`config.mk`:
```
export PLATFORM = asap7
export DESIGN_NAME = interrupt_unit
export DESIGN_NICKNAME = d
export VERILOG_FILES = /design/src/rtl/interrupt_unit_pkg.sv /design/src/rtl/interrupt_unit_edge_detect.sv /design/src/rtl/interrupt_unit.sv
export SDC_FILE = /design/constraint.sdc
export NUM_CORES = 1
export LEC_CHECK = 0
export BUFFER_PORTS_ARGS = -buffer_cell BUFx2_ASAP7_75t_R
export CELL_PAD_IN_SITES_DETAIL_PLACEMENT = 1
export CELL_PAD_IN_SITES_GLOBAL_PLACEMENT = 2
export CORE_MARGIN = 1
export CORE_UTILIZATION = 26
export CORNER = BC
export CTS_BUF_LIST = BUFx8_ASAP7_75t_R
export DETAILED_ROUTE_END_ITERATION = 12
export PLACE_DENSITY_LB_ADDON = 0.1
export SETUP_SLACK_MARGIN = 50.0
export SYNTH_ARGS = -nofsm -noshare
export SYNTH_HDL_FRONTEND = slang
export SYNTH_HIERARCHICAL = 1
export SYNTH_MINIMUM_KEEP_SIZE = 0
export SYNTH_SLANG_ARGS = --single-unit
```
`constraint.sdc`:
```
# times in ps, capacitances in fF
create_clock -name clk -period 150 [get_ports clk]
set_clock_uncertainty 10 [all_clocks]
set_input_delay 45 -clock clk [delete_from_list [all_inputs] [get_ports clk]]
set_output_delay 45 -clock clk [all_outputs]
set_load 1 [all_outputs]
```
`src/rtl/interrupt_unit_pkg.sv`:
```
// Shared processor definitions for the interrupt sequencer: state encoding,
// PC width, default vector and the state-to-strobe decode.
package interrupt_unit_pkg;

  localparam int PC_W = 32;
  localparam logic [PC_W-1:0] DEFAULT_VECTOR = 32'd12;

  typedef enum logic [2:0] {
    ST_IDLE     = 3'd0,
    ST_DRAIN    = 3'd1,
    ST_PUSH_PC  = 3'd2,
    ST_PUSH_FLG = 3'd3,
    ST_VECTOR   = 3'd4,
    ST_SERVICE  = 3'd5
  } state_e;

  typedef struct packed {
    logic fetch_hold;
    logic flush;
    logic push_pc;
    logic push_flags;
    logic pc_select_int;
    logic int_ack;
    logic in_service;
  } ctrl_t;

  // Moore decode: every pipeline strobe is a pure function of the state.
  function automatic ctrl_t decode_ctrl(input state_e s);
    ctrl_t c;
    c = '0;
    case (s)
      ST_DRAIN: c.fetch_hold = 1'b1;
      ST_PUSH_PC: begin
        c.fetch_hold = 1'b1;
        c.flush      = 1'b1;
        c.push_pc    = 1'b1;
      end
      ST_PUSH_FLG: begin
        c.fetch_hold = 1'b1;
        c.flush      = 1'b1;
        c.push_flags = 1'b1;
      end
      ST_VECTOR: begin
        c.pc_select_int = 1'b1;
        c.int_ack       = 1'b1;
        c.flush         = 1'b1;
      end
      ST_SERVICE: c.in_service = 1'b1;
      default: ;
    endcase
    return c;
  endfunction

endpackage

```
`src/rtl/interrupt_unit_edge_detect.sv`:
```
// Rising-edge detector for an asynchronous-level external pin already in the
// clk domain; reusable for any level-sensitive request line.
module int_edge_detect (
  input  logic clk,
  input  logic rst,
  input  logic pin_i,
  output logic rise_o
);

  logic pin_q;

  always_ff @(posedge clk) begin
    if (rst) pin_q <= 1'b0;
    else     pin_q <= pin_i;
  end

  assign rise_o = pin_i & ~pin_q;

endmodule

```
`src/rtl/interrupt_unit.sv`:
```
// Interrupt entry/return sequencer: drain, push epc, push flags, vector, serve.
// Optional macro INT_PENDING_EN latches one request arriving while busy.
module interrupt_unit
  import interrupt_unit_pkg::*;
#(
  parameter int              DRAIN_CYCLES = 3,
  parameter logic [PC_W-1:0] VECTOR_ADDR  = DEFAULT_VECTOR
) (
  input  logic            clk,
  input  logic            rst,
  input  logic            int_req,
  input  logic [PC_W-1:0] pc_in,
  input  logic            redirect_valid,
  input  logic [PC_W-1:0] redirect_pc,
  input  logic            ret_int,
  output logic            fetch_hold,
  output logic            flush,
  output logic            push_pc,
  output logic            push_flags,
  output logic            pc_select_int,
  output logic [PC_W-1:0] vector_addr,
  output logic [PC_W-1:0] epc,
  output logic            int_ack,
  output logic            in_service,
  output state_e          dbg_state
);

  localparam logic [3:0] CNT_LOAD = 4'(DRAIN_CYCLES - 1);

  logic            rise;
  state_e          state_q, state_d;
  logic [3:0]      cnt_q, cnt_d;
  logic [PC_W-1:0] epc_q, epc_d;
  ctrl_t           ctrl_q;

  int_edge_detect u_edge (
    .clk    (clk),
    .rst    (rst),
    .pin_i  (int_req),
    .rise_o (rise)
  );

`ifdef INT_PENDING_EN
  logic pend_q, pend_d;
`endif

  always_comb begin
    state_d = state_q;
    cnt_d   = cnt_q;
    epc_d   = epc_q;
`ifdef INT_PENDING_EN
    pend_d  = pend_q;
    if (rise && state_q != ST_IDLE) pend_d = 1'b1;
`endif
    case (state_q)
      ST_IDLE: begin
        if (rise) begin
          state_d = ST_DRAIN;
          epc_d   = pc_in;
          cnt_d   = CNT_LOAD;
        end
      end
      ST_DRAIN: begin
        // A late redirect replaces the return address: it is where fetch would have gone.
        if (redirect_valid) epc_d = redirect_pc;
        if (cnt_q == 4'd0) state_d = ST_PUSH_PC;
        else               cnt_d   = cnt_q - 4'd1;
      end
      ST_PUSH_PC:  state_d = ST_PUSH_FLG;
      ST_PUSH_FLG: state_d = ST_VECTOR;
      ST_VECTOR:   state_d = ST_SERVICE;
      ST_SERVICE: begin
        if (ret_int) begin
`ifdef INT_PENDING_EN
          // A rise coinciding with ret_int is treated as already pending.
          if (pend_q || rise) begin
            state_d = ST_DRAIN;
            epc_d   = pc_in;
            cnt_d   = CNT_LOAD;
            pend_d  = 1'b0;
          end else begin
            state_d = ST_IDLE;
          end
`else
          state_d = ST_IDLE;
`endif
        end
      end
      default: state_d = ST_IDLE;
    endcase
  end

  always_ff @(posedge clk) begin
    if (rst) begin
      state_q <= ST_IDLE;
      cnt_q   <= 4'd0;
      epc_q   <= '0;
      ctrl_q  <= '0;
`ifdef INT_PENDING_EN
      pend_q  <= 1'b0;
`endif
    end else begin
      state_q <= state_d;
      cnt_q   <= cnt_d;
      epc_q   <= epc_d;
      ctrl_q  <= decode_ctrl(state_d);
`ifdef INT_PENDING_EN
      pend_q  <= pend_d;
`endif
    end
  end

  assign fetch_hold    = ctrl_q.fetch_hold;
  assign flush         = ctrl_q.flush;
  assign push_pc       = ctrl_q.push_pc;
  assign push_flags    = ctrl_q.push_flags;
  assign pc_select_int = ctrl_q.pc_select_int;
  assign int_ack       = ctrl_q.int_ack;
  assign in_service    = ctrl_q.in_service;
  assign vector_addr   = VECTOR_ADDR;
  assign epc           = epc_q;
  assign dbg_state     = state_q;

endmodule

```
==> After elaboration in Yosys (flattened, before gate mapping) <==
Index checks and enable logic that the tools add are counted.
Widths: inputs -> output; s select.
{ "word_totals": {"register_bits": 47, "in_bits": 69, "output_inout_bits": 74, "word_cells": 50} }
{ "classes": {"addsub": 1, "n_eq_ne": 13, "mux": 16, "n_bitwise": 2, "n_reduce_logical": 7} }
{ "ops": {"columns": ["operator", "n"], "rows": [
  ["$mux 32", 2],
  ["$pmux 32 s2", 1],
  ["$pmux 3 s6", 1],
  ["$eq 3x2->1 const B", 4],
  ["$eq 3x3->1 const B", 4],
  ["$mux 3", 3],
  ["$mux 4", 2],
  ["$pmux 4 s2", 1],
  ["$eq 3x1->1 const B", 2],
  ["$ne 2x2->1 const B", 3],
  ["$reduce_and 3->1", 2],
  ["$reduce_or 3->1", 2],
  ["$mux 1", 5],
  ["$logic_not 4->1", 1],
  ["$sub 4x1->4 const B", 1],
  ["$logic_not 3->1", 1],
  ["$mux 2", 1],
  ["$reduce_bool 2->1", 1],
  ["$and 1x1->1", 1],
  ["$not 1->1", 1]
]} }

==> Longest topological paths before layout <==
Gate-level depths: netlist (run 1).
{ "logic_depth": {"word_depth": 7, "mapped_depth": 6, "mapped_depth_nobuf": 5} }

==> Hierarchy <==
The synthesis (run 1) kept the hierarchy.
{ "modules_own_cells": {"columns": ["mod", "n_inst", "cells_each", "area_each_um2", "seq_area_each_um2"], "rows": [
  ["interrupt_unit", 1, 314, 38.418, 13.122],
  ["int_edge_detect", 1, 4, 0.642, 0.292]
]} }

==> Least setup slack after synthesis (run 1) <==
Ideal clock, no wire load.
{ "synth_path": {"path_kind": "register to register", "from": "reg state_q[0], in the netlist dbg_state[0]", "to": "reg cnt_q[2]", "setup_ps": 15.4, "t_arrival_ps": 144.4, "slack_ps": -19.8, "stages_incl_launch_ff": 6, "n_path_buf": 1, "cell_sequence": "DFFHQNx1 -> BUFx6f -> AND4x2 -> OA211x2 -> AO21x1 -> AO32x1"} }
{ "synth_between": {"elab_chain_len": 3, "word_cells_on_any_way": 7} }
{ "synth_rtl": {"columns": ["element", "line", "text"], "rows": [
  ["start: declaration", "interrupt_unit.sv:31", "state_e state_q, state_d;"],
  ["start signal: assignment", "interrupt_unit.sv:103", "state_q <= state_d;"],
  ["$eq 3x1->1 / $logic_not 3->1 (equally long branches)", "interrupt_unit.sv:55", "case (state_q)"],
  ["$ne 2x2->1 (no line) / $reduce_bool 2->1 (equally long branches)", null, null],
  ["$reduce_and 3->1 (no line)", null, null],
  ["end signal: assignment", "interrupt_unit.sv:104", "cnt_q <= cnt_d;"],
  ["end: declaration", "interrupt_unit.sv:32", "logic [3:0] cnt_q, cnt_d;"]
]} }
Parallel ways exist; a longest one is shown, timed or not.
A chain may end at the register's enable or synchronous reset.

==> Final worst setup path (run 1) <==
{ "layout_path": {"from": "reg state_q[0], in the netlist dbg_state[0]", "to": "out dbg_state[0]"} }
{ "layout_rtl": {"columns": ["element", "line", "text"], "rows": [
  ["end: declaration", "interrupt_unit.sv:25", "output state_e dbg_state"]
]} }
No word-level cell between the ends.

==> results of run 1 <==
-- metrics by stage --
stage                     cell area, um^2  power [uW]  hold WS, ps  instances  setup WS, ps
after floorplan                      40.6        1240         30.4        348         -19.8
after global placement               50.1        1470         31.8        522         -32.7
after detailed placement             50.1        1470         31.3        522         -33.9
after CTS                            55.3        1950         21.2        567         -26.6
after global routing                 57.3        2090         21.0        580         -32.5
final                                57.3        2010         21.7        580         -28.2
-- synthesized netlist by cell type --
cell type / count
BUFx2: 52
DFFHQNx1: 46
INVx1: 44
AND3x1: 40
OR2x2: 34
AOI211x1: 32
OAI21x1: 32
AOI21x1: 5
AO21x1: 4
BUFx6f: 4
AND2x2: 3
OA211x2: 3
AND2x4: 2
AND4x1: 2
INVx2: 2
NOR2x1: 2
AND4x2: 1
AO21x2: 1
AO32x1: 1
AOI221x1: 1
INVx3: 1
NAND2x2: 1
OA21x2: 1
OR4x1: 1
TIEHIx1: 1
TIELOx1: 1
XOR2x2: 1
-- final cells by class --
type | instances | share of cell area (%)
multi-input combinational | 167 | 33.7
timing repair buffer | 191 | 30.4
sequential | 46 | 23.4
tap | 90 | 4.58
inverter | 47 | 3.74
tie | 32 | 2.44
clock buffer | 5 | 1.53
clock inverter | 2 | 0.229
-- power groups by stage --
| stage | Combinational (uW) | Sequential (uW) | Clock, uW |
|---|---|---|---|
| 2_1_floorplan | 562 | 683 | 0 |
| 3_3_place_gp | 775 | 692 | 0 |
| 3_5_place_dp | 777 | 690 | 0 |
| 4_1_cts | 957 | 662 | 326 |
| 5_1_grt | 1080 | 668 | 341 |
| 6_report | 1030 | 662 | 320 |
-- logic make-up after synthesis --
family / count (synthesis) / share of synthesized area [%]
AOI/OAI and AO/OA: 80 / 28.5
xor gates and xnor gates: 1 / 0.411
buffers and inverters: 103 / 16.6
DFF: 46 / 34.3
other: 2 / 0.224
and+or+nand+nor: 86 / 19.9
-- path summary, 6_finish.rpt --
kind / slack [ps] / endpoint / start
worst max-delay path: -28 / dbg_state[0] / dbg_state[0]$_SDFF_PP0_
worst min-delay path: 22 / u_edge/pin_q$_SDFF_PP0_ / int_req
worst max register to register: -28 / epc[9]$_SDFFE_PP0P_ / dbg_state[0]$_SDFF_PP0_
worst min register to register: 32 / epc[0]$_SDFFE_PP0P_ / epc[0]$_SDFFE_PP0P_
-- registers in the layout, summed over array words and instances, names as in the netlist --
name,flops
epc,32
cnt_q,4
dbg_state,3
fetch_hold,1
flush,1
in_service,1
pc_select_int,1
push_flags,1
push_pc,1
u_edge/pin_q,1
-- repair_timing --
action,4_1_cts,5_1_grt
pin swaps,0,14
gates resized for setup,50,23
setup endpoints to repair,87,87
cloned,1,3
setup buffers,37,10
hold endpoints to repair,0,0
-- metal layers --
layer,share of wire [%],vias up
M4,7.4,82
M3,46,173
M6,0,0
M1,-,1326
M2,40,1656
M5,6.3,0
M7,0,-
-- placed cells by master, fill, tap and decap left out, types with 2 or more instances in the layout --
cell / instances
TIEHIx1: 2
OAI21x1: 32
OA211x2: 3
BUFx8: 5
AND2x4: 4
AOI211x1: 32
TIELOx1: 30
INVx3: 2
BUFx3: 98
AOI21x1: 5
BUFx2: 68
INVx2: 2
DFFHQNx1: 45
NOR2x1: 2
INVx1: 44
BUFx12f: 3
BUFx4f: 3
AND4x1: 2
OR2x2: 34
AO21x1: 4
BUFx6f: 19
AND3x1: 39
-- worst max-delay path, stage by stage (launching register included) --
cell and delay (ps):
DFFHQNx2 48, INVx3 12, BUFx12f 14, BUFx6f 11
==> results by group, run 1 <==
Route
  – Vias per cell: 5.58
  – DR vias: about 3,200
  – DRC: 0
  – WL per Instance: 1.87 um
  – M4 WL post-DR: 80 um
  – Routed wl M3: between 400 and 500 um
  – DRT iter0 DRCs: between 50 and 60
  – Post-route ant nets: 0
  – Final WL: around 1100 um
  – M2 wire length: roughly 430 um
  – Drt pass-1 iters: 2

Clock network
  – CTS tree: built
  – CTS root buffer: BUFx8
  – Num CTS Buffers: 5
  – Clk sinks: 46
  – Longest Clk Path Bufs: 2
  – Latest clock arrival within the worst-skew pair: about 38 ps
  – Hold_buf cts: 0
  – Worst-path clk slew: 14 ps
  – H-tree levels: 2

Power
  – Net Sw Frac: 33.0%
  – Peak VDD IR: slightly below 8000 uV
  – Sw Pwr: between 600 and 700 uW
  – Lkg Pwr: around 0.038 uW
  – PwrDens: ~35,000 nW/um^2
  – Comb pwr share: around half
  – P_int: ~1300 uW
  – Power share of the clock group: around 16%
  – Register share of total power: 32.9%

Synthesis
  – Top post-synthesis cells by area: DFFHQNx1 (34%), AOI211x1 (14%), BUFx2 (9.7%)
  – Cell taking the most area after synthesis: DFFHQNx1
  – Sequential-to-total area share from yosys stat: roughly 34%
  – Synth warn: 33
  – Flops & latches, synth: between 40 and 50
  – Synthesized instance count: between 300 and 400
  – Mapped cell area: 39.1 um^2
  – Area share of the largest cell type after synthesis: approximately a third
  – Synth unique cells: 27
  – Synth Area per Inst: roughly 0.12 um^2

GRT
  – Vias in the first global route: roughly 3,400
  – M4 GRT Util: under 10%
  – Total gr overflow: 0
  – Gr busiest metal: M2
  – M2 Use GR: around 13%
  – Largest net degree at the start of global routing: 20
  – GRT M3 Usage: 11.7%
  – First-pass GRT wire length: approximately 1600 um
  – Overall routing resource usage: between 6 and 7%

Setup path
  – Worst Reg2Reg Path Length in Cells: 6
  – Worst path arrival time: approximately 120 ps
  – Crit end category: primary output
  – CP required: ~95 ps
  – Startpoint types: register
  – CP Max Fanout: 2
  – Worst Setup Path Type: register to primary output

Timing
  – Worst slew pin tran: between 30 and 40 ps
  – Hold Fails Final Rpt: 0
  – Setup violations, final: 80
  – Final WS setup: -28.2 ps
  – RSZ-0062 raised after global routing: yes
  – Min cycle time layout: around 180 ps
  – Worst rel slew slack: between 80% and 90%
  – FMAX: approximately 5.6 GHz
  – Final Cycle Share: 119%
  – Fin. max-slew vios: 0
  – Setup_tns: -1090 ps

Job
  – Max Cap Viol: 0

Outcome
  – Status: complete, but fails checks
  – Failing checks: negative setup slack

Layout
  – Antenna Cells: 0
  – Share of layout cells above drive strength 1: between 50% and 60%
  – NumNets Final: between 500 and 600
  – Area of the multi-input gates: slightly below 20 um^2
  – Syn-to-layout area delta: 46.8%
  – FF+latch area: between 10 and 15 um^2
  – Filler instances: around 990
  – Finished Core Util: about two fifths

Die
  – Starting Density: 26.3%
  – DIE AREA: slightly above 200 um^2
  – Cell Rows: 45
  – DIE WIDTH: 14.3 um
  – Io pins: around 140
  – Core box area: 148 um^2
  – Chip Height: 14.3 um

Hold path
  – Worst Hold Depth: 3
  – HP Class: input port to register

Placement
  – GPL Wtd Cong: 0.522
  – I/O Buffers: between 100 and 150
  – Final HPWL DP: between 700 and 800 um
Power figures use the tool's default switching activity.
==> run 2: changes to the inputs <==
--- a/config.mk
+++ b/config.mk
@@ -5,6 +5,7 @@
 export SDC_FILE = /design/constraint.sdc
 export NUM_CORES = 1
 export LEC_CHECK = 0
+export ABC_AREA = 1
 export BUFFER_PORTS_ARGS = -buffer_cell BUFx2_ASAP7_75t_R
 export CELL_PAD_IN_SITES_DETAIL_PLACEMENT = 1
 export CELL_PAD_IN_SITES_GLOBAL_PLACEMENT = 2
==> results by group, run 2 <==
Power
  – Lkg Pwr: roughly 0.040 uW
  – PwrDens: 45,500 nW/um^2
  – Peak VDD IR: between 8000 and 9000 uV

Synthesis
  – Largest family of logic cells by synthesized area: compound AO/OA/AOI/OAI gates
  – Most instantiated cells after synthesis: OAI21x1 (101), INVx1 (80), NOR2x1 (77)
  – Synthesized instance count: ~400
  – Post-synth top flop: DFFHQNx1
  – Most common cell in the netlist: OAI21x1
  – Compound-Gate Fraction of Synth Area: a little under a third
  – Synth Area per Inst: 0.111 um^2
  – XOR/XNOR Fraction of Synth Area: less than 1%
  – Adder-Cell Fraction of Synth Area: 0%
  – Asr flop ratio synth: 0%
  – Cell taking the most area after synthesis: DFFHQNx1
  – Synth warn: 33
  – Sequential-to-total area share from yosys stat: between 30 and 40%
  – Top post-synthesis cells by area: DFFHQNx1 (30%), OAI21x1 (27%), NOR2x1 (15%)
  – Simple-gate share of the synthesized area: approximately 19%
  – Mapped cell area: 44.1 um^2
  – Area share of the largest cell type after synthesis: a little under a third
  – Flops & latches, synth: 46
  – Synth unique cells: 22

Clock network
  – Worst-path clk slew: between 10 and 15 ps
  – H-tree levels: 2
  – Latest clock arrival within the worst-skew pair: around 38 ps
  – CTS root buffer: BUFx8
  – Longest Clk Path Bufs: 2
  – Clk sinks: 46
  – CTS tree: built
  – Num CTS Buffers: 5

Setup path
  – Worst Reg2Reg Path Length in Cells: 8
  – Flop-to-flop setup slack: -33 ps
  – R2r endpoint: epc[14]$_SDFFE_PP0P_
  – Slowest-stage cell, CP: DFFHQNx2
  – Worst Setup Path Type: register to primary output
  – Crit-path cells: BUFx6f, INVx6, BUFx12f, BUFx6f
  – RR Startpoint: dbg_state[1]$_SDFF_PP0_
  – Worst path arrival time: about 130 ps
  – Top cell by count, worst path: BUFx6f
  – CP required: between 90 and 100 ps
  – CP Max Fanout: 2
  – Crit-path max cell delay: 45 ps
  – Critical Path Start: dbg_state[1]$_SDFF_PP0_
  – Crit end category: primary output
  – Startpoint types: register

Route
  – Final WL: roughly 1200 um
  – Vias per cell: around 5.4
  – DRT iter0 DRCs: 16
  – Routed wl M3: roughly 530 um
  – M2 wire length: about 480 um
  – M4 WL post-DR: 91 um
  – WL per Instance: around 1.7 um
  – Drt pass-1 iters: 4
  – DR vias: around 3,600
  – DRC: 0
  – Post-route ant nets: 0

GRT
  – Largest net degree at the start of global routing: 18
  – First-pass GRT wire length: roughly 1900 um
  – Vias in the first global route: 3,797
  – Overall routing resource usage: about 6.4%
  – Total gr overflow: 0

Timing
  – Min cycle time layout: about 180 ps
  – FMAX: around 5.4 GHz
  – Hold Fails Final Rpt: 0
  – Worst slew pin tran: 46.7 ps
  – Setup_tns: -1320 ps
  – Final WS setup: -33.7 ps
  – RSZ-0062 raised after global routing: yes
  – Fin Hold WS: between 15 and 20 ps
  – Final Cycle Share: 122%
  – Worst rel slew slack: between 80% and 90%
  – Fin. max-slew vios: 0
  – Setup violations, final: 79

Hold path
  – Worst Hold Depth: 4
  – HP Class: input port to register
  – Hold Crit Start: int_req
  – Hold EP: u_edge/pin_q$_SDFF_PP0_

Layout
  – Syn-to-layout area delta: 47.5%
  – Filler instances: roughly 1,100
  – NumNets Final: 655
  – Commonest non-fill, non-tap cells in the layout: BUFx3 (107), OAI21x1 (101), NOR2x1 (73)
  – Most common cell after layout, fill and taps aside: BUFx3
  – FF+latch area: approximately 13 um^2
  – Area of the multi-input gates: around 23 um^2
  – Max reg flops: 32
  – Share of layout cells above drive strength 1: a little over two fifths
  – Antenna Cells: 0

Die
  – Io pins: between 100 and 150
  – Core box area: about 160 um^2
  – Starting Density: 26.8%
  – Cell Rows: 47
  – Chip Height: around 15 um
  – DIE WIDTH: roughly 15 um
  – DIE AREA: about 230 um^2

Outcome
  – Failing checks: negative setup slack
  – Status: complete, but fails checks

Job
  – Max Cap Viol: 0

Placement
  – Final HPWL DP: 888 um
  – GPL Wtd Cong: around 0.5
  – Pre-CTS setup slack: -44.4 ps
  – I/O Buffers: 110
[run 2: metal layers]
metal	track usage, %	part of all wire [%]	vias to the layer above
M1	-	-	1514
M2	13.5	40	1872
M3	12.5	45	176
M4	2.94	7.7	82
M5	2.68	6.8	0
M6	0	0	0
M7	0	0	-
[run 2: worst max path at each step]
stage	to	slack, ps	cells after the start
global route	epc[19]$_SDFFE_PP0P_	-39	8
global placement	epc[14]$_SDFFE_PP0P_	-42	8
CTS	dbg_state[1]	-35	4
detailed placement	epc[14]$_SDFFE_PP0P_	-44	8
floorplan	epc[10]$_SDFFE_PP0P_	-31	6
finish	dbg_state[1]	-34	4
[run 2: cell families (layout without fill, tap and decap cells)]
kind of cell | Yosys count | after routing
flip-flops | 46 | 46
XOR/XNOR | 1 | 1
AND/OR/NAND/NOR | 95 | 95
other | 2 | 32
AO/OA/AOI/OAI | 115 | 115
buffers and inverters | 139 | 298
[run 2: critical path, delay by kind of cell (launching register included)]
family	cells	cell delay, ps
flip-flops	1	45
buffers and inverters	4	44
[run 2: timing repair]
item / CTS / global route
setup endpoints to repair: 87 / 87
hold buffers: 0 / 0
gates resized for setup: 82 / 8
setup buffers: 38 / 18
cloned: 6 / 1
pin swaps: 4 / 7
[run 2: final cells by class]
class                      count  share of cell area [%]
clock buffer                   6                    1.62
multi-input combinational    211                    34.7
timing repair buffer         206                    30.2
sequential                    46                    20.7
tap                           94                    4.22
inverter                      84                    6.15
tie                           32                    2.15
clock inverter                 2                   0.224
[run 2: power by group]
| group | total, uW | internal [uW] | switching (uW) |
|---|---|---|---|
| registers | 741 | 686 | 55.2 |
| clock network | 356 | 187 | 168 |
| logic | 1860 | 929 | 928 |
| total | 2950 | 1800 | 1150 |
[run 2: stage by stage]
step                cells  util, %  instance area, um^2  power, uW
floorplan             428        -                 46.1       1840
global placement      610     33.5                 55.1       2140
detailed placement    610     33.5                 55.1       2140
CTS                   662     38.2                 62.8       2870
global route          681     39.5                 65.0       3080
finish                681     39.5                 65.0       2950
==> run 3: changes to the inputs <==
--- a/config.mk
+++ b/config.mk
@@ -9,6 +9,7 @@
 export BUFFER_PORTS_ARGS = -buffer_cell BUFx2_ASAP7_75t_R
 export CELL_PAD_IN_SITES_DETAIL_PLACEMENT = 1
 export CELL_PAD_IN_SITES_GLOBAL_PLACEMENT = 2
+export CORE_ASPECT_RATIO = 2
 export CORE_MARGIN = 1
 export CORE_UTILIZATION = 26
 export CORNER = BC
==> results by group, run 3 (synthesized netlist as in run 2, its figures left out) <==
Outcome
  – Status: complete, but fails checks
  – Failing checks: negative setup slack

Placement
  – I/O Buffers: 110
  – Final HPWL DP: 959 um
  – GPL Wtd Cong: around 0.53
  – Placed cells: about 650
  – Cell Area, Placed: between 50 and 60 um^2
  – Pre-CTS setup slack: -46.1 ps

Setup path
  – Slowest-stage cell, CP: DFFHQNx1
  – CP Max Fanout: 2
  – R2r endpoint: epc[29]$_SDFFE_PP0P_
  – Crit-path max cell delay: 42 ps
  – Worst Setup Path Type: register to primary output
  – Crit-path cells: BUFx6f, INVx6, BUFx12f, BUFx6f
  – Top cell by count, worst path: BUFx6f
  – Critical Path End: dbg_state[1]
  – CP required: around 95 ps
  – Worst path arrival time: 127 ps
  – Flop-to-flop setup slack: -32 ps
  – Worst Reg2Reg Path Length in Cells: 6
  – Crit end category: primary output
  – Startpoint types: register
  – RR Startpoint: dbg_state[0]$_SDFF_PP0_
  – Critical Path Start: dbg_state[1]$_SDFF_PP0_

Layout
  – Share of layout cells above drive strength 1: 42.2%
  – Filler instances: between 1,000 and 1,500
  – Commonest non-fill, non-tap cells in the layout: BUFx3 (111), OAI21x1 (101), INVx1 (71)
  – Syn-to-layout area delta: 49.6%
  – Post-Layout Cell Count: 719
  – Max reg flops: 32
  – Antenna Cells: 0
  – Design area: around 66 um^2
  – NumNets Final: between 600 and 700
  – Most common cell after layout, fill and taps aside: BUFx3
  – Finished Core Util: between 30% and 40%

Timing
  – Final WS setup: -32.5 ps
  – Setup_tns: -1188 ps
  – Worst rel slew slack: between 80 and 90%
  – Worst slew pin tran: ~37 ps
  – FMAX: between 5 and 6 GHz
  – Final Cycle Share: 122%
  – RSZ-0062 raised after global routing: yes
  – Fin. max-slew vios: 0
  – Hold Fails Final Rpt: 0
  – Setup violations, final: between 70 and 80
  – Min cycle time layout: roughly 180 ps

Route
  – DRC: 0
  – Routed wl M3: roughly 650 um
  – Drt pass-1 iters: 2
  – M4 WL post-DR: 86 um
  – M2 wire length: 350 um
  – DR vias: between 3,000 and 4,000
  – DRT iter0 DRCs: 28
  – WL per Instance: roughly 1.7 um
  – Final WL: about 1200 um
  – Vias per cell: 4.90
  – Post-route ant nets: 0

Power
  – Peak VDD IR: approximately 8300 uV
  – PwrDens: around 44,000 nW/um^2
  – Lkg Pwr: approximately 0.040 uW

Clock network
  – H-tree levels: 2
  – CTS root buffer: BUFx8
  – Longest Clk Path Bufs: 2
  – Worst-path clk slew: ~14 ps
  – Clk sinks: 46
  – Hold_buf cts: 0
  – Num CTS Buffers: 5
  – Latest clock arrival within the worst-skew pair: about 38 ps
  – CTS tree: built

Die
  – Chip Height: between 20 and 25 um
  – Io pins: 143
  – DIE WIDTH: 11.2 um
  – Starting Density: a little over a quarter
  – Cell Rows: 67
  – Core box area: 165 um^2
  – DIE AREA: ~230 um^2

GRT
  – First-pass GRT wire length: between 1500 and 2000 um
  – Largest net degree at the start of global routing: 20
  – Vias in the first global route: roughly 3,800
  – Overall routing resource usage: under 10%
  – Total gr overflow: 0

Job
  – Max Cap Viol: 0

Hold path
  – Hold Crit Start: int_req
  – HP Class: input port to register
[run 3: changes by cell type in the layout (fill, tap and decap cells not counted), moves of 2 or more]
cell and change:
BUFx6f -7, NOR2x2 +4, NOR2x1 -4, INVx2 -2, INVx1 +3, BUFx12f +2
BUFx3 +4
[run 3: timing repair]
| action | in CTS | in global routing |
|---|---|---|
| setup buffers | 37 | 18 |
| pin swaps | 22 | 28 |
| cloned | 1 | 2 |
| endpoints found under the setup margin | 87 | 87 |
| gates resized for setup | 78 | 14 |
[run 3: power breakdown]
group	internal, uW	total [uW]	leakage [uW]	switching, uW
Sequential	685	738	0.00748	53.1
Combinational	913	1850	0.0312	934
Clock	185	343	0.000962	158
[run 3: critical path, delay by kind of cell, from the launching register on]
kind / cells / cell delay (ps)
buf+inv: 4 / 46
flops: 1 / 42
[run 3: layout make-up]
class	count	area (um^2)	area share, %
clock buffers	6	1.05	1.59
clock inverters	2	0.102	0.155
inverters	84	3.97	6.02
multi-input cells	211	22.7	34.4
flip-flops and latches	46	13.4	20.4
well taps	134	3.91	5.93
tie cells	32	1.40	2.12
repair buffers	204	19.4	29.4
[run 3: layer usage]
metal / track usage [%] / up-vias / part of all wire, %
M7: 0 / - / 0
M1: - / 1510 / -
M3: 14.6 / 164 / 53
M4: 2.34 / 95 / 7.1
M2: 10.3 / 1752 / 29
M5: 4.31 / 0 / 11
M6: 0 / 0 / 0
[run 3: worst min-delay path by stage]
stage / end / slack [ps] / cells after the start
2_1_floorplan: u_edge/pin_q$_SDFF_PP0_ / 30 / 1
6_report: u_edge/pin_q$_SDFF_PP0_ / 19 / 4
4_1_cts: u_edge/pin_q$_SDFF_PP0_ / 18 / 4
5_1_grt: epc[14]$_SDFFE_PP0P_ / 20 / 5
3_3_place_gp: epc[13]$_SDFFE_PP0P_ / 36 / 3
3_5_place_dp: epc[4]$_SDFFE_PP0P_ / 36 / 3
[run 3: per-stage QoR]
stage / hold slack [ps] / total power [uW]
6_report: 19.4 / 2930
5_1_grt: 19.7 / 3050
4_1_cts: 18.4 / 2810
3_5_place_dp: 36.3 / 2160
3_3_place_gp: 35.8 / 2150
2_1_floorplan: 30.4 / 1840
